$ cat config.mk
export PLATFORM = ihp-sg13g2
export DESIGN_NAME = coef_seq
export DESIGN_NICKNAME = d
export VERILOG_FILES = /design/src/rtl/coef_seq.sv
export SDC_FILE = /design/constraint.sdc
export NUM_CORES = 1
export LEC_CHECK = 0
export BUFFER_PORTS_ARGS = -buffer_cell sg13g2_buf_2
export CAP_MARGIN = 20
export CORE_ASPECT_RATIO = 0.75
export CORE_MARGIN = 20
export CORE_UTILIZATION = 44
export CTS_CLUSTER_SIZE = 5
export DETAILED_ROUTE_END_ITERATION = 8
export PLACE_DENSITY = 0.77
export SLEW_MARGIN = 20
export SYNTH_ARGS = -nofsm -noshare
export SYNTH_HDL_FRONTEND = slang
export SYNTH_SLANG_ARGS = --single-unit
export TNS_END_PERCENT = 1
$ cat constraint.sdc
create_clock -name Fg_CLK -period 1 [get_ports Fg_CLK]
set_clock_uncertainty 0.05 [all_clocks]
set_input_delay 0.05 -clock Fg_CLK [delete_from_list [all_inputs] [get_ports Fg_CLK]]
set_output_delay 0.05 -clock Fg_CLK [all_outputs]
set_load 0.005 [all_outputs]
$ cat src/rtl/coef_seq.sv
// Address sequencer/unpacker between coef_prom and the DDS core: fetches COUNT
// words from a base address, splits each into FTW/phase and presents it on valid/ready.
module coef_seq #(
  parameter int ADDR_W  = 4,
  parameter int DATA_W  = 48,
  parameter int FTW_W   = 32,
  parameter int PH_W    = 16,
  parameter int ROM_LAT = 2
) (
  input  logic              Fg_CLK,
  input  logic              RESETn,
  input  logic              start_i,
  input  logic [ADDR_W-1:0] base_ad_i,
  input  logic [ADDR_W:0]   count_i,
  output logic [ADDR_W-1:0] rom_ad_o,
  output logic              rom_ce_o,
  output logic              rom_oce_o,
  input  logic [DATA_W-1:0] rom_dout_i,
  output logic [FTW_W-1:0]  coef_ftw_o,
  output logic [PH_W-1:0]   coef_phase_o,
  output logic              coef_valid_o,
  input  logic              coef_ready_i,
  output logic              busy_o,
  output logic              done_o
);

  localparam int WAIT_W = $clog2(ROM_LAT + 1);

  typedef enum logic [1:0] {
    S_IDLE,
    S_WAIT,
    S_PRESENT
  } state_t;

  state_t              state_q, state_d;
  logic [WAIT_W-1:0]   wait_q, wait_d;
  logic [ADDR_W:0]     remain_q, remain_d;
  logic [ADDR_W-1:0]   ad_q, ad_d;
  logic                ce_q, ce_d;
  logic [FTW_W-1:0]    ftw_q, ftw_d;
  logic [PH_W-1:0]     ph_q, ph_d;
  logic                valid_q, valid_d;
  logic                busy_q, busy_d;
  logic                done_q, done_d;

  // NOTE: every variable gets a hold/default value first so no path leaves it
  // unassigned; that is what keeps this block free of inferred latches.
  always_comb begin
    state_d  = state_q;
    wait_d   = wait_q;
    remain_d = remain_q;
    ad_d     = ad_q;
    ce_d     = ce_q;
    ftw_d    = ftw_q;
    ph_d     = ph_q;
    valid_d  = valid_q;
    done_d   = 1'b0;

    unique case (state_q)
      S_IDLE: begin
        if (start_i && (count_i != '0)) begin
          remain_d = count_i;
          ad_d     = base_ad_i;
          ce_d     = 1'b1;
          wait_d   = WAIT_W'(ROM_LAT);
          state_d  = S_WAIT;
        end
      end

      S_WAIT: begin
        // Counter hits zero once the ROM pipeline has delivered the addressed word.
        if (wait_q == '0) begin
          ftw_d   = rom_dout_i[DATA_W-1 -: FTW_W];
          ph_d    = rom_dout_i[PH_W-1:0];
          valid_d = 1'b1;
          state_d = S_PRESENT;
        end else begin
          wait_d = wait_q - 1'b1;
        end
      end

      S_PRESENT: begin
        if (coef_ready_i) begin
          valid_d = 1'b0;
          if (remain_q > (ADDR_W+1)'(1)) begin
            remain_d = remain_q - 1'b1;
            ad_d     = ad_q + 1'b1;
            wait_d   = WAIT_W'(ROM_LAT);
            state_d  = S_WAIT;
          end else begin
            remain_d = '0;
            ce_d     = 1'b0;
            done_d   = 1'b1;
            state_d  = S_IDLE;
          end
        end
      end

      default: begin
        state_d = S_IDLE;
        valid_d = 1'b0;
        ce_d    = 1'b0;
      end
    endcase
  end

  // Busy is registered from the next state so it tracks the state register exactly.
  assign busy_d = (state_d != S_IDLE);

  // NOTE: sequential state uses non-blocking assignments so every register
  // samples the pre-edge values, independent of statement order.
  always_ff @(posedge Fg_CLK or negedge RESETn) begin
    if (!RESETn) begin
      state_q  <= S_IDLE;
      wait_q   <= '0;
      remain_q <= '0;
      ad_q     <= '0;
      ce_q     <= 1'b0;
      ftw_q    <= '0;
      ph_q     <= '0;
      valid_q  <= 1'b0;
      busy_q   <= 1'b0;
      done_q   <= 1'b0;
    end else begin
      state_q  <= state_d;
      wait_q   <= wait_d;
      remain_q <= remain_d;
      ad_q     <= ad_d;
      ce_q     <= ce_d;
      ftw_q    <= ftw_d;
      ph_q     <= ph_d;
      valid_q  <= valid_d;
      busy_q   <= busy_d;
      done_q   <= done_d;
    end
  end

  assign rom_ad_o     = ad_q;
  assign rom_ce_o     = ce_q;
  assign rom_oce_o    = ce_q;
  assign coef_ftw_o   = ftw_q;
  assign coef_phase_o = ph_q;
  assign coef_valid_o = valid_q;
  assign busy_o       = busy_q;
  assign done_o       = done_q;

endmodule

==> results of run 1 <==
-- stage by stage --
| stage | hold slack [ns] | cell area, µm² |
|---|---|---|
| after detailed placement | 0.178 | 6280 |
| after global placement | 0.172 | 6280 |
| after CTS | 0.0549 | 7780 |
| after global routing | 0.0617 | 7830 |
| final | 0.0672 | 7830 |
| after floorplan | 0.0935 | 4900 |
-- path summary, 6_finish.rpt --
check | startpoint | endpoint | slack (ns) | depth (start not counted)
hold reg to reg | remain_q[4] | remain_q[4] | 0.26 | 2
hold / removal | start_i | rom_ce_o | 0.07 | 5
min in group asynchronous | RESETn | coef_phase_o[11] | 0.28 | 2
max in group asynchronous | RESETn | coef_ftw_o[26] | 0.31 | 3
setup / recovery | state_q[1] | remain_q[3] | -0.08 | 7
setup reg to reg | state_q[1] | remain_q[3] | -0.08 | 7
-- sequential cells by signal, summed over array words and instances (netlist names) --
register	cells
busy_o	1
coef_ftw_o	32
coef_phase_o	16
coef_valid_o	1
done_o	1
remain_q	5
rom_ad_o	4
rom_ce_o	1
state_q	2
wait_q	2
-- power groups by stage --
stage,combinational (mW),clock (mW),sequential (mW)
3_5_place_dp,3.01,0,5.79
5_1_grt,3.55,2.15,5.90
6_report,3.28,2.00,5.79
2_1_floorplan,1.48,0,5.73
4_1_cts,3.21,2.03,5.79
3_3_place_gp,2.90,0,5.77
-- timing repair --
| item | in CTS | in global routing |
|---|---|---|
| hold buffers | 59 | 0 |
| hold endpoints to repair | 64 | 0 |
| setup endpoints to repair | 34 | 55 |
| pin swaps | 1 | 9 |
| setup buffers | 0 | 3 |
| gates resized for setup | 13 | 8 |
-- layout make-up --
type / instances / area, µm² / share of cell area (%)
clock buffer: 17 / 392 / 5.01
clock inverter: 15 / 81.6 / 1.04
timing repair buffer: 224 / 2510 / 32.1
inverter: 4 / 21.8 / 0.278
multi-input combinational: 124 / 1630 / 20.8
sequential: 65 / 3190 / 40.7
-- per-layer routing --
layer / vias to the layer above / track usage (%) / routed length (µm)
Metal1: 1254 / - / -
Metal2: 1166 / 20.4 / 6860
Metal3: 71 / 12.8 / 5500
Metal4: 0 / 0.383 / 492
Metal5: - / 0 / 0
-- kinds of logic (layout without fill, tap and decap cells) --
logic type	after synthesis	count (layout)	synth area share (%)
flops	65	65	65.0
buf+inv	15	260	2.48
compound gates	34	34	6.73
simple gates	42	42	8.03
mux	48	48	17.8
-- cell usage in the layout, fill, tap and decap left out, types with 2 or more instances in the layout --
cell,n
sg13g2_nand3_1,4
sg13g2_nor2b_2,2
sg13g2_mux2_1,48
sg13g2_nand2_1,9
sg13g2_buf_8,22
sg13g2_dlygate4sd3_1,59
sg13g2_buf_4,4
sg13g2_a22oi_1,5
sg13g2_dfrbpq_1,62
sg13g2_nor2_1,4
sg13g2_nand2b_1,6
sg13g2_buf_2,128
sg13g2_a21oi_1,6
sg13g2_nor3_1,3
sg13g2_nor2b_1,4
sg13g2_dfrbpq_2,3
sg13g2_nor4_2,2
sg13g2_inv_1,19
sg13g2_buf_1,28
sg13g2_a21oi_2,3
sg13g2_o21ai_1,17
-- worst min-delay path, stage by stage --
cell and delay, ns:
sg13g2_buf_2 0.06, sg13g2_nor2b_1 0.07, sg13g2_buf_1 0.07, sg13g2_a22oi_1 0.10, sg13g2_o21ai_1 0.06
==> qor_table.md, run 1 <==
| Step | Item | Reported |
|:---|:---|:---|
| status | Result of the run | finished with violations |
| status | Violations in the final reports | max-fanout violations, negative setup slack |
| floorplanning | Die height | 131 µm |
| timing | Final period utilization | 108% |
| clock tree | # clock sinks | 65 |
| pwr | Power density over the cells | 1410 nW/µm² |
| worst setup path | Cell family contributing the most delay on the critical path | buffers and inverters |
| place | IO Port Bufs | 117 |
| yosys | Post-synthesis sequential area ratio | 65.0% |
| pwr | Leakage | 256 nW |
| timing | Max-fanout violation count | 1 |
| clock tree | Clock Tree Root | sg13g2_buf_4 |
| yosys | Cell taking the most area after synthesis | sg13g2_dfrbpq_1 |
| pwr | Relative contribution of sequential cells to total power | 52.3% |
| pwr | Peak supply drop | 17.8 mV |
| place | Placed cell count | 355 |
| floorplanning | I/O pin cnt | 118 |
| final layout | # fillers | 403 |
| floorplanning | Floorplan row count | 23 |
| yosys | Mean Syn Cell Area | 24.0 µm² |
| timing | Worst-case setup margin in the final layout | -0.0785 ns |
| yosys | Synthesized flop and latch total | 65 |
| pwr | Power dissipated by switching net loads | 2.52 mW |
| worst setup path | Kind of launch point of the worst setup path | register |
| timing | Post-route minimum period | 1.08 ns |
| final layout | Synthesis-to-finish area growth | 59.8% |
| yosys | Most used standard cells in the synthesized netlist | sg13g2_dfrbpq_1 (65), sg13g2_mux2_1 (48), sg13g2_o21ai_1 (17), sg13g2_nand2_1 (10), sg13g2_a21oi_1 (9) |
| detailed routing | Initial DRC Count | 86 |
| grt | Global-route wire length before repair | 19200 µm |
| worst setup path | Cell breakdown of the critical path | buf_2 -> nand2b_1 -> buf_1 -> buf_4 -> nor3_1 -> o21ai_1 -> o21ai_1 |
| timing | Count of endpoints failing hold in the final timing report | 0 |
| worst setup path | Bufs and invs on worst path | 3 |
| floorplanning | Starting Density | 46.4% |
| clock tree | Clock-pin slew reported for the worst setup and hold paths after clock tree synthesis | 0.03 ns |
| timing | Unrepaired setup endpoints after global routing | true |
| pwr | Power consumption | 11.1 mW |
| detailed routing | Routed wire length | 12900 µm |
| yosys | Cells after synthesis | 204 |
| yosys | Synthesized netlist net count | 265 |
| final layout | Fraction of the core area covered by cells at the end of the flow | 74.2% |
| final layout | Fraction of final layout cells sized beyond drive strength 1 | 37.6% |
| clock tree | TritonCTS clock tree | done |
| yosys | Count of synthesis-stage warnings from yosys | 1 |
| worst setup path | Largest stage delay on the critical path | 0.19 ns |
| worst setup path | Type of destination of the critical path | register |
| floorplanning | Tap cells | 0 |
| worst setup path | Required time at the worst-slack endpoint | 1.14 ns |
| yosys | Most frequent cell after synthesis | sg13g2_dfrbpq_1 |
| clock tree | CTS Buf Count | 17 |
| yosys | Predominant post-synthesis flop cell | sg13g2_dfrbpq_1 |
| floorplanning | Area inside the core boundary | 10600 µm² |
| pwr | Switching share of total power | 22.8% |
| worst setup path | Signal arrival time at the worst endpoint | 1.22 ns |
| timing | Max Transition Viols Final | 0 |
| clock tree | Clk Latency, worst-skew pair | 0.33 ns |
| final layout | Antenna Cells | 0 |
| grt | Vias in the first global route | 2622 |
| timing | Worst slew margin relative to its limit | 90.8% |
| place | Placement-stage worst setup slack | -0.116 ns |
| floorplanning | Die Outline Area | 21300 µm² |
| timing | Final setup violation count | 3 |
| worst setup path | Crit path kind | reg2reg |
| clock tree | Clk buf depth | 2 |
| yosys | Cell variety after synth | 26 |
| final layout | Number of nets in the final layout | 497 |
| grt | Antenna violations before repair | 0 |
| worst hold path | Class of the most critical hold timing path | in2reg |
| pwr | Internal power summed over all cells | 8.56 mW |
| timing | Sum of negative setup slack | -0.118 ns |
| place | Placer Congestion | 0.568 |
| place | Detailed Place HPWL | 8950 µm |
| detailed routing | Detailed-router iteration count before antenna repair | 4 |
| pwr | Share of total power in combinational logic | 29.6% |
| detailed routing | Final routed wire length divided by cell count | 28.6 µm |
| yosys | Area fraction of the dominant cell type after synthesis | 65.0% |
| grt | GR Util All Layers | 8.19% |
| detailed routing | Total DRC errors in the routed layout | 0 |
| final layout | Final cell count without fillers | 449 |
| yosys | Dominant cells by area after synthesis | sg13g2_dfrbpq_1 (65%), sg13g2_mux2_1 (18%), sg13g2_o21ai_1 (3.1%) |
| timing | Maximum achievable frequency | 927 MHz |
| worst setup path | Cell type of the slowest stage on the worst timing path | sg13g2_dfrbpq_2 |
| job | Max-cap violations | 0 |
| detailed routing | Number of vias after detailed routing | 2491 |
| timing | Transition time at the pin with the least slew margin | 0.230 ns |
| grt | Maximum number of pins on one net before global-route repair | 17 |
| clock tree | H-tree Lvls | 4 |
| grt | Overflow left after global routing | 0 |
| worst setup path | Critical path's most frequent cell | sg13g2_o21ai_1 |
| pwr | Part of the power in the clock network | 18.1% |
| yosys | Netlist area before placement | 4900 µm² |
| worst setup path | Biggest fanout along the worst timing path | 8 |
| detailed routing | Vias/cell | 5.55 |
| detailed routing | Antenna Nets Post-Route | 0 |
| floorplanning | Width of the chip | 162 µm |
Power figures use the tool's default switching activity.
==> run 2, diff against run 1 <==
- CORE_UTILIZATION: 44 -> 40
- PLACE_DENSITY: 0.77 -> 0.71
==> run 2 against run 1 <==
The run still ends with max-fanout violations, negative setup slack unresolved. Clock power hardly changed. Hold slack worse by 0.026 ns. Cell count is 0.22% higher. Worst setup slack better by 0.049 ns. Clock-buffer cell count stayed put. First-iteration DRC count is 28% higher. Largest cell class unchanged. Highest routed layer unchanged.
==> qor_table.md, run 2 (synthesis gave the netlist of run 1 again) <==
| Step | Item | Reported | Delta |
|:---|:---|:---|:---|
| status | Result of the run | finished with violations |  |
| status | Violations in the final reports | max-fanout violations, negative setup slack |  |
| clock tree | Clock Tree Root | sg13g2_buf_4 |  |
| floorplanning | Starting Density | 42.5% | -3.9 points |
| detailed routing | Initial DRC Count | 110 | +28% |
| worst hold path | Hold Crit Endpoint | rom_ce_o |  |
| worst hold path | Number of instances on the worst hold path | 5 | unchanged |
| place | Placer Congestion | 0.583 | +2.6% |
| final layout | Fraction of the core area covered by cells at the end of the flow | 68.9% | -5.3 points |
| grt | Global-route wire length before repair | 17700 µm | -7.7% |
| final layout | Leading cell types in the layout, fill and taps excluded | sg13g2_buf_2 (127), sg13g2_dfrbpq_1 (60), sg13g2_dlygate4sd3_1 (59), sg13g2_mux2_1 (48) |  |
| worst setup path | Cell breakdown of the critical path | nor4_2 -> nor3_2 -> a21o_2 -> a21o_1 -> a22oi_1 |  |
| clock tree | Clock-pin slew reported for the worst setup and hold paths after clock tree synthesis | 0.03 ns | about the same |
| worst setup path | Largest stage delay on the critical path | 0.21 ns | +0.02 ns |
| clock tree | Clk Latency, worst-skew pair | 0.33 ns | about the same |
| worst hold path | Class of the most critical hold timing path | in2reg |  |
| detailed routing | Total DRC errors in the routed layout | 0 | unchanged |
| final layout | Fraction of final layout cells sized beyond drive strength 1 | 39.1% | +1.5 points |
| worst setup path | Register-to-register setup slack | -0.03 ns | +0.05 ns |
| final layout | Final standard cell area without fillers | 7950 µm² | +1.5% |
| worst setup path | Cell family contributing the most delay on the critical path | compound AO/OA/AOI/OAI gates |  |
| timing | Final period utilization | 103% | -4.9 points |
| pwr | Power consumption | 11.2 mW | +0.88% |
| detailed routing | Antenna Nets Post-Route | 0 | unchanged |
| detailed routing | Detailed-router iteration count before antenna repair | 4 | unchanged |
| worst setup path | Required time at the worst-slack endpoint | 1.15 ns | about the same |
| timing | Worst slew margin relative to its limit | 92.1% | +1.3 points |
| floorplanning | Die Outline Area | 22800 µm² | +7.2% |
| final layout | Number of nets in the final layout | 498 | +0.20% |
| detailed routing | Routed wire length | 12000 µm | -6.5% |
| floorplanning | Die height | 136 µm | +3.4% |
| timing | Post-route minimum period | 1.03 ns | -0.0487 ns |
| grt | Vias in the first global route | 2594 | -1.1% |
| floorplanning | Tap cells | 0 | unchanged |
| floorplanning | Area inside the core boundary | 11500 µm² | +9.3% |
| timing | Max Transition Viols Final | 0 | unchanged |
| final layout | Final cell count without fillers | 450 | +0.22% |
| place | IO Port Bufs | 117 | unchanged |
| grt | Overflow left after global routing | 0 | unchanged |
| clock tree | TritonCTS clock tree | done |  |
| place | Placement-stage worst setup slack | -0.0334 ns | +0.0825 ns |
| worst setup path | Bufs and invs on worst path | 0 | -3 |
| pwr | Power density over the cells | 1410 nW/µm² | -0.64% |
| timing | Final hold slack | 0.0412 ns | -0.0260 ns |
| worst setup path | Kind of launch point of the worst setup path | register |  |
| grt | Antenna violations before repair | 0 | unchanged |
| clock tree | CTS Buf Count | 17 | unchanged |
| worst setup path | Biggest fanout along the worst timing path | 7 | -1 |
| pwr | Peak supply drop | 13.9 mV | -22% |
| clock tree | H-tree Lvls | 4 | unchanged |
| timing | Max-fanout violation count | 1 | unchanged |
| worst setup path | Signal arrival time at the worst endpoint | 1.18 ns | -0.04 ns |
| clock tree | Clk buf depth | 2 | unchanged |
| detailed routing | Vias/cell | 5.18 | -6.6% |
| place | Detailed Place HPWL | 8550 µm | -4.6% |
| timing | Sum of negative setup slack | -0.0298 ns | +0.0879 ns |
| pwr | Leakage | 305 nW | +19% |
| place | Placed cell areas | 6340 µm² | +1.0% |
| grt | GR Util All Layers | 7.22% | -0.96 points |
| place | Placed cell count | 355 | unchanged |
| worst setup path | Worst Reg-to-Reg Cells | 5 | -2 |
| timing | Worst-case setup margin in the final layout | -0.0298 ns | +0.0487 ns |
| worst setup path | Terminus of the critical flop-to-flop path | rom_ad_o[2] |  |
| timing | Final setup violation count | 1 | -2 |
| worst hold path | HP Start | start_i |  |
| final layout | Leading cell type in the layout, fill and taps excluded | sg13g2_buf_2 |  |
| worst setup path | Cell type of the slowest stage on the worst timing path | sg13g2_nor4_2 |  |
| worst setup path | Crit path kind | reg2reg |  |
| timing | Transition time at the pin with the least slew margin | 0.198 ns | -0.0324 ns |
| clock tree | # clock sinks | 65 | unchanged |
| floorplanning | Floorplan row count | 24 | +4.3% |
| grt | Maximum number of pins on one net before global-route repair | 17 | unchanged |
| worst setup path | Reg-to-reg critical path startpoint | remain_q[1] |  |
| final layout | Antenna Cells | 0 | unchanged |
| timing | Unrepaired setup endpoints after global routing | true |  |
| timing | Count of endpoints failing hold in the final timing report | 0 | unchanged |
| timing | Maximum achievable frequency | 971 MHz | +4.7% |
| final layout | Synthesis-to-finish area growth | 62.2% |  |
| worst setup path | Type of destination of the critical path | register |  |
| detailed routing | Final routed wire length divided by cell count | 26.7 µm | -6.7% |
| floorplanning | I/O pin cnt | 118 | unchanged |
| floorplanning | Width of the chip | 168 µm | +3.7% |
| final layout | Max FFs per register | 32 | unchanged |
| job | Max-cap violations | 0 | unchanged |
| detailed routing | Number of vias after detailed routing | 2332 | -6.4% |
[run 2: cell count changes in the layout (fill, tap and decap cells not counted), sizes merged]
cell | previous run | this run
buf | 182 | 183
[run 2: worst min-delay path: cells and delay by family]
family,cells,cell delay [ns]
AO/OA/AOI/OAI,2,0.14
buffers and inverters,2,0.13
AND/OR/NAND/NOR,1,0.07
[run 2: layout make-up]
| type | count | area (µm²) |
|---|---|---|
| inverters | 4 | 21.8 |
| flip-flops and latches | 65 | 3190 |
| multi-input cells | 124 | 1620 |
| repair buffers | 225 | 2640 |
| clock buffers | 17 | 392 |
| clock inverters | 15 | 81.6 |
| fillers | 503 | 3590 |
[run 2: worst max path at each step]
stage	startpoint	endpoint	slack (ns)	cells past startpoint
after CTS	remain_q[1]	rom_ad_o[2]	-0.02	5
after global placement	state_q[1]	coef_ftw_o[28]	0.01	5
after floorplan	remain_q[3]	rom_ad_o[2]	-0.01	6
after detailed placement	state_q[1]	coef_ftw_o[26]	-0.03	5
final	remain_q[1]	rom_ad_o[2]	-0.03	5
after global routing	remain_q[1]	rom_ad_o[2]	-0.06	5
[run 2: power breakdown]
part / switching (mW) / total [mW] / internal [mW]
Clock: 0.744 / 1.99 / 1.25
Sequential: 0.487 / 5.78 / 5.29
Combinational: 1.26 / 3.40 / 2.14
Total: 2.49 / 11.2 / 8.68
[run 2: repair_timing]
action | CTS | global route
cloned | 0 | 0
pin swaps | 2 | 3
gates resized for setup | 14 | 11
setup buffers | 3 | 1
setup endpoints to repair | 31 | 59
hold buffers | 59 | 0
endpoints found under the hold margin | 68 | 0
[run 2: metal layers]
metal / wire [µm] / global-route usage (%) / part of all wire [%]
Metal2: 6210 / 17.4 / 52
Metal3: 5590 / 12.1 / 47
Metal4: 217 / 0.125 / 1.8
Metal5: 0 / 0 / 0
==> run 3, diff against run 2 <==
- REMOVE_ABC_BUFFERS: default -> 1
==> run 3 against run 2 <==
Global-route usage is 0.33 points higher. Core utilization down 0.14 points. The flow still finishes with violations (max-fanout violations, negative setup slack). Clock-buffer cell count unchanged. Critical endpoint unchanged. Worst setup slack lost 0.013 ns. Design area fell by 0.21%. Register-to-register slack hardly changed.
==> qor_table.md, run 3 (synthesis gave the netlist of run 1 again) <==
| Step | Item | Reported | Delta |
|:---|:---|:---|:---|
| status | Result of the run | finished with violations |  |
| status | Violations in the final reports | max-fanout violations, negative setup slack |  |
| final layout | Leading cell type in the layout, fill and taps excluded | sg13g2_buf_2 |  |
| clock tree | Clock-pin slew reported for the worst setup and hold paths after clock tree synthesis | 0.03 ns | about the same |
| worst setup path | Terminus of the critical flop-to-flop path | rom_ad_o[2] |  |
| worst setup path | Worst Setup EP | rom_ad_o[2] |  |
| timing | Final hold slack | 0.0754 ns | +0.0342 ns |
| floorplanning | Area inside the core boundary | 11500 µm² | unchanged |
| worst setup path | Crit path kind | reg2reg |  |
| place | Placed cell count | 355 | unchanged |
| worst setup path | Reg-to-reg critical path startpoint | remain_q[4] |  |
| final layout | Final cell count without fillers | 456 | +1.3% |
| pwr | Power dissipated by switching net loads | 2.53 mW | +1.7% |
| final layout | Area occupied by registers | 3190 µm² | -0.11% |
| pwr | Leakage | 303 nW | -0.70% |
| final layout | Max FFs per register | 32 | unchanged |
| worst setup path | Signal arrival time at the worst endpoint | 1.20 ns | +0.02 ns |
| pwr | Switching share of total power | 22.6% | +0.35 points |
| timing | Max-fanout violation count | 1 | unchanged |
| timing | Max Transition Viols Final | 0 | unchanged |
| clock tree | Clock Tree Root | sg13g2_buf_4 |  |
| final layout | # fillers | 518 | +3.0% |
| timing | Worst-case setup margin in the final layout | -0.0427 ns | -0.0129 ns |
| detailed routing | Number of vias after detailed routing | 2433 | +4.3% |
| clock tree | Clk Latency, worst-skew pair | 0.33 ns | about the same |
| clock tree | H-tree Lvls | 4 | unchanged |
| pwr | Share of total power in combinational logic | 30.4% | about the same |
| worst setup path | Launch point of the critical path | remain_q[4] |  |
| final layout | Synthesis-to-finish area growth | 61.9% |  |
| timing | Final setup violation count | 10 | +9 |
| detailed routing | Vias/cell | 5.34 | +3.0% |
| worst setup path | Required time at the worst-slack endpoint | 1.16 ns | about the same |
| timing | Maximum achievable frequency | 959 MHz | -1.2% |
| floorplanning | Width of the chip | 168 µm | unchanged |
| place | IO Port Bufs | 117 | unchanged |
| grt | Overflow left after global routing | 0 | unchanged |
| worst setup path | Worst Reg-to-Reg Cells | 6 | +1 |
| worst setup path | Register-to-register setup slack | -0.04 ns | about the same |
| pwr | Relative contribution of sequential cells to total power | 51.6% | about the same |
| worst setup path | Type of destination of the critical path | register |  |
| timing | Post-route minimum period | 1.04 ns | +0.0129 ns |
| timing | Sum of negative setup slack | -0.179 ns | -0.149 ns |
| detailed routing | Final routed wire length divided by cell count | 27.5 µm | +3.0% |
| floorplanning | Starting Density | 42.5% | unchanged |
| clock tree | # clock sinks | 65 | unchanged |
| floorplanning | Die height | 136 µm | unchanged |
| timing | Worst slew margin relative to its limit | 90.2% | -2.0 points |
| final layout | Fraction of final layout cells sized beyond drive strength 1 | 36.2% | -2.9 points |
| timing | Unrepaired setup endpoints after global routing | true |  |
| floorplanning | Die Outline Area | 22800 µm² | unchanged |
| job | Max-cap violations | 0 | unchanged |
| floorplanning | Tap cells | 0 | unchanged |
| pwr | Peak supply drop | 22.3 mV | +60% |
| pwr | Internal power summed over all cells | 8.66 mW | -0.33% |
| pwr | Power density over the cells | 1410 nW/µm² | +0.32% |
| worst hold path | Class of the most critical hold timing path | in2reg |  |
| clock tree | Clk buf depth | 2 | unchanged |
| final layout | Number of nets in the final layout | 504 | +1.2% |
| detailed routing | Initial DRC Count | 169 | +54% |
| detailed routing | Routed wire length | 12500 µm | +4.3% |
| grt | Vias in the first global route | 2586 | -0.31% |
| grt | Antenna violations before repair | 0 | unchanged |
| worst setup path | Biggest fanout along the worst timing path | 6 | -1 |
| grt | Maximum number of pins on one net before global-route repair | 17 | unchanged |
| worst setup path | Kind of launch point of the worst setup path | register |  |
| timing | Count of endpoints failing hold in the final timing report | 0 | unchanged |
| timing | Transition time at the pin with the least slew margin | 0.246 ns | +0.0489 ns |
| detailed routing | Detailed-router iteration count before antenna repair | 4 | unchanged |
| final layout | Footprint of the multi-input gates | 1610 µm² | -0.56% |
| grt | Global-route wire length before repair | 18400 µm | +4.1% |
| floorplanning | I/O pin cnt | 118 | unchanged |
| pwr | Part of the power in the clock network | 17.9% | about the same |
| floorplanning | Floorplan row count | 24 | unchanged |
| clock tree | TritonCTS clock tree | done |  |
| place | Placer Congestion | 0.561 | -3.7% |
| final layout | Antenna Cells | 0 | unchanged |
| timing | Final period utilization | 104% | +1.3 points |
| clock tree | CTS Buf Count | 17 | unchanged |
| place | Detailed Place HPWL | 9040 µm | +5.7% |
| detailed routing | Total DRC errors in the routed layout | 0 | unchanged |
| final layout | Leading cell types in the layout, fill and taps excluded | sg13g2_buf_2 (124), sg13g2_dfrbpq_1 (62), sg13g2_dlygate4sd3_1 (59), sg13g2_mux2_1 (48), sg13g2_buf_1 (36) |  |
| detailed routing | Antenna Nets Post-Route | 0 | unchanged |
| grt | GR Util All Layers | 7.55% | +0.33 points |
[run 3: changes by cell type in the layout (fill, tap and decap cells not counted), sizes merged]
cell	before	now
buf	183	189
[run 3: layout make-up]
cell class                      count  area share (%)
Clock buffer                       17            4.94
Inverter                            4           0.274
Sequential cell                    65            40.2
Clock inverter                     15            1.03
Multi-Input combinational cell    124            20.3
Timing Repair Buffer              231            33.2
[run 3: timing repair]
| action | 4_1_cts | 5_1_grt |
|---|---|---|
| hold buffers | 59 | 0 |
| pin swaps | 3 | 4 |
| setup buffers | 5 | 5 |
| gates resized for setup | 7 | 9 |
| endpoints found under the setup margin | 22 | 55 |
| hold endpoints to repair | 64 | 0 |
[run 3: power groups by stage]
stage / Clock [mW] / Sequential [mW] / Combinational [mW]
global placement: 0 / 5.74 / 3.01
global route: 2.15 / 5.87 / 3.70
detailed placement: 0 / 5.78 / 3.07
floorplan: 0 / 5.73 / 1.48
CTS: 2.05 / 5.77 / 3.30
finish: 2.01 / 5.78 / 3.40
[run 3: stage by stage]
step | power, mW | util (%) | setup WS [ns] | instance area (µm²)
global route | 11.7 | 68.7 | -0.101 | 7930
detailed placement | 8.85 | 54.8 | -0.0636 | 6330
floorplan | 7.21 | - | -0.658 | 4800
CTS | 11.1 | 67.9 | -0.0163 | 7830
global placement | 8.75 | 54.8 | 0.00686 | 6320
finish | 11.2 | 68.7 | -0.0427 | 7930
[run 3: worst min-delay path by stage]
stage	from	end	slack (ns)	cells past startpoint
global route	start_i	rom_ce_o	0.1	5
CTS	start_i	rom_ce_o	0.07	5
global placement	count_i[4]	remain_q[4]	0.19	3
detailed placement	count_i[4]	remain_q[4]	0.18	3
floorplan	count_i[4]	remain_q[4]	0.09	2
finish	start_i	rom_ce_o	0.08	5
[run 3: per-layer routing]
metal   global-route usage [%]  wire length, µm  vias up
Metal1                       -                -     1272
Metal2                    20.1             6890     1104
Metal3                    11.3             5330       57
Metal4                       0              311        0
Metal5                       0                0        -
[run 3: critical path: stages (launching register included)]
cell	delay, ns
sg13g2_dfrbpq_2	0.19
sg13g2_nor4_2	0.20
sg13g2_nor3_2	0.08
sg13g2_a21o_2	0.17
sg13g2_buf_2	0.09
sg13g2_o21ai_1	0.05
sg13g2_a22oi_1	0.10
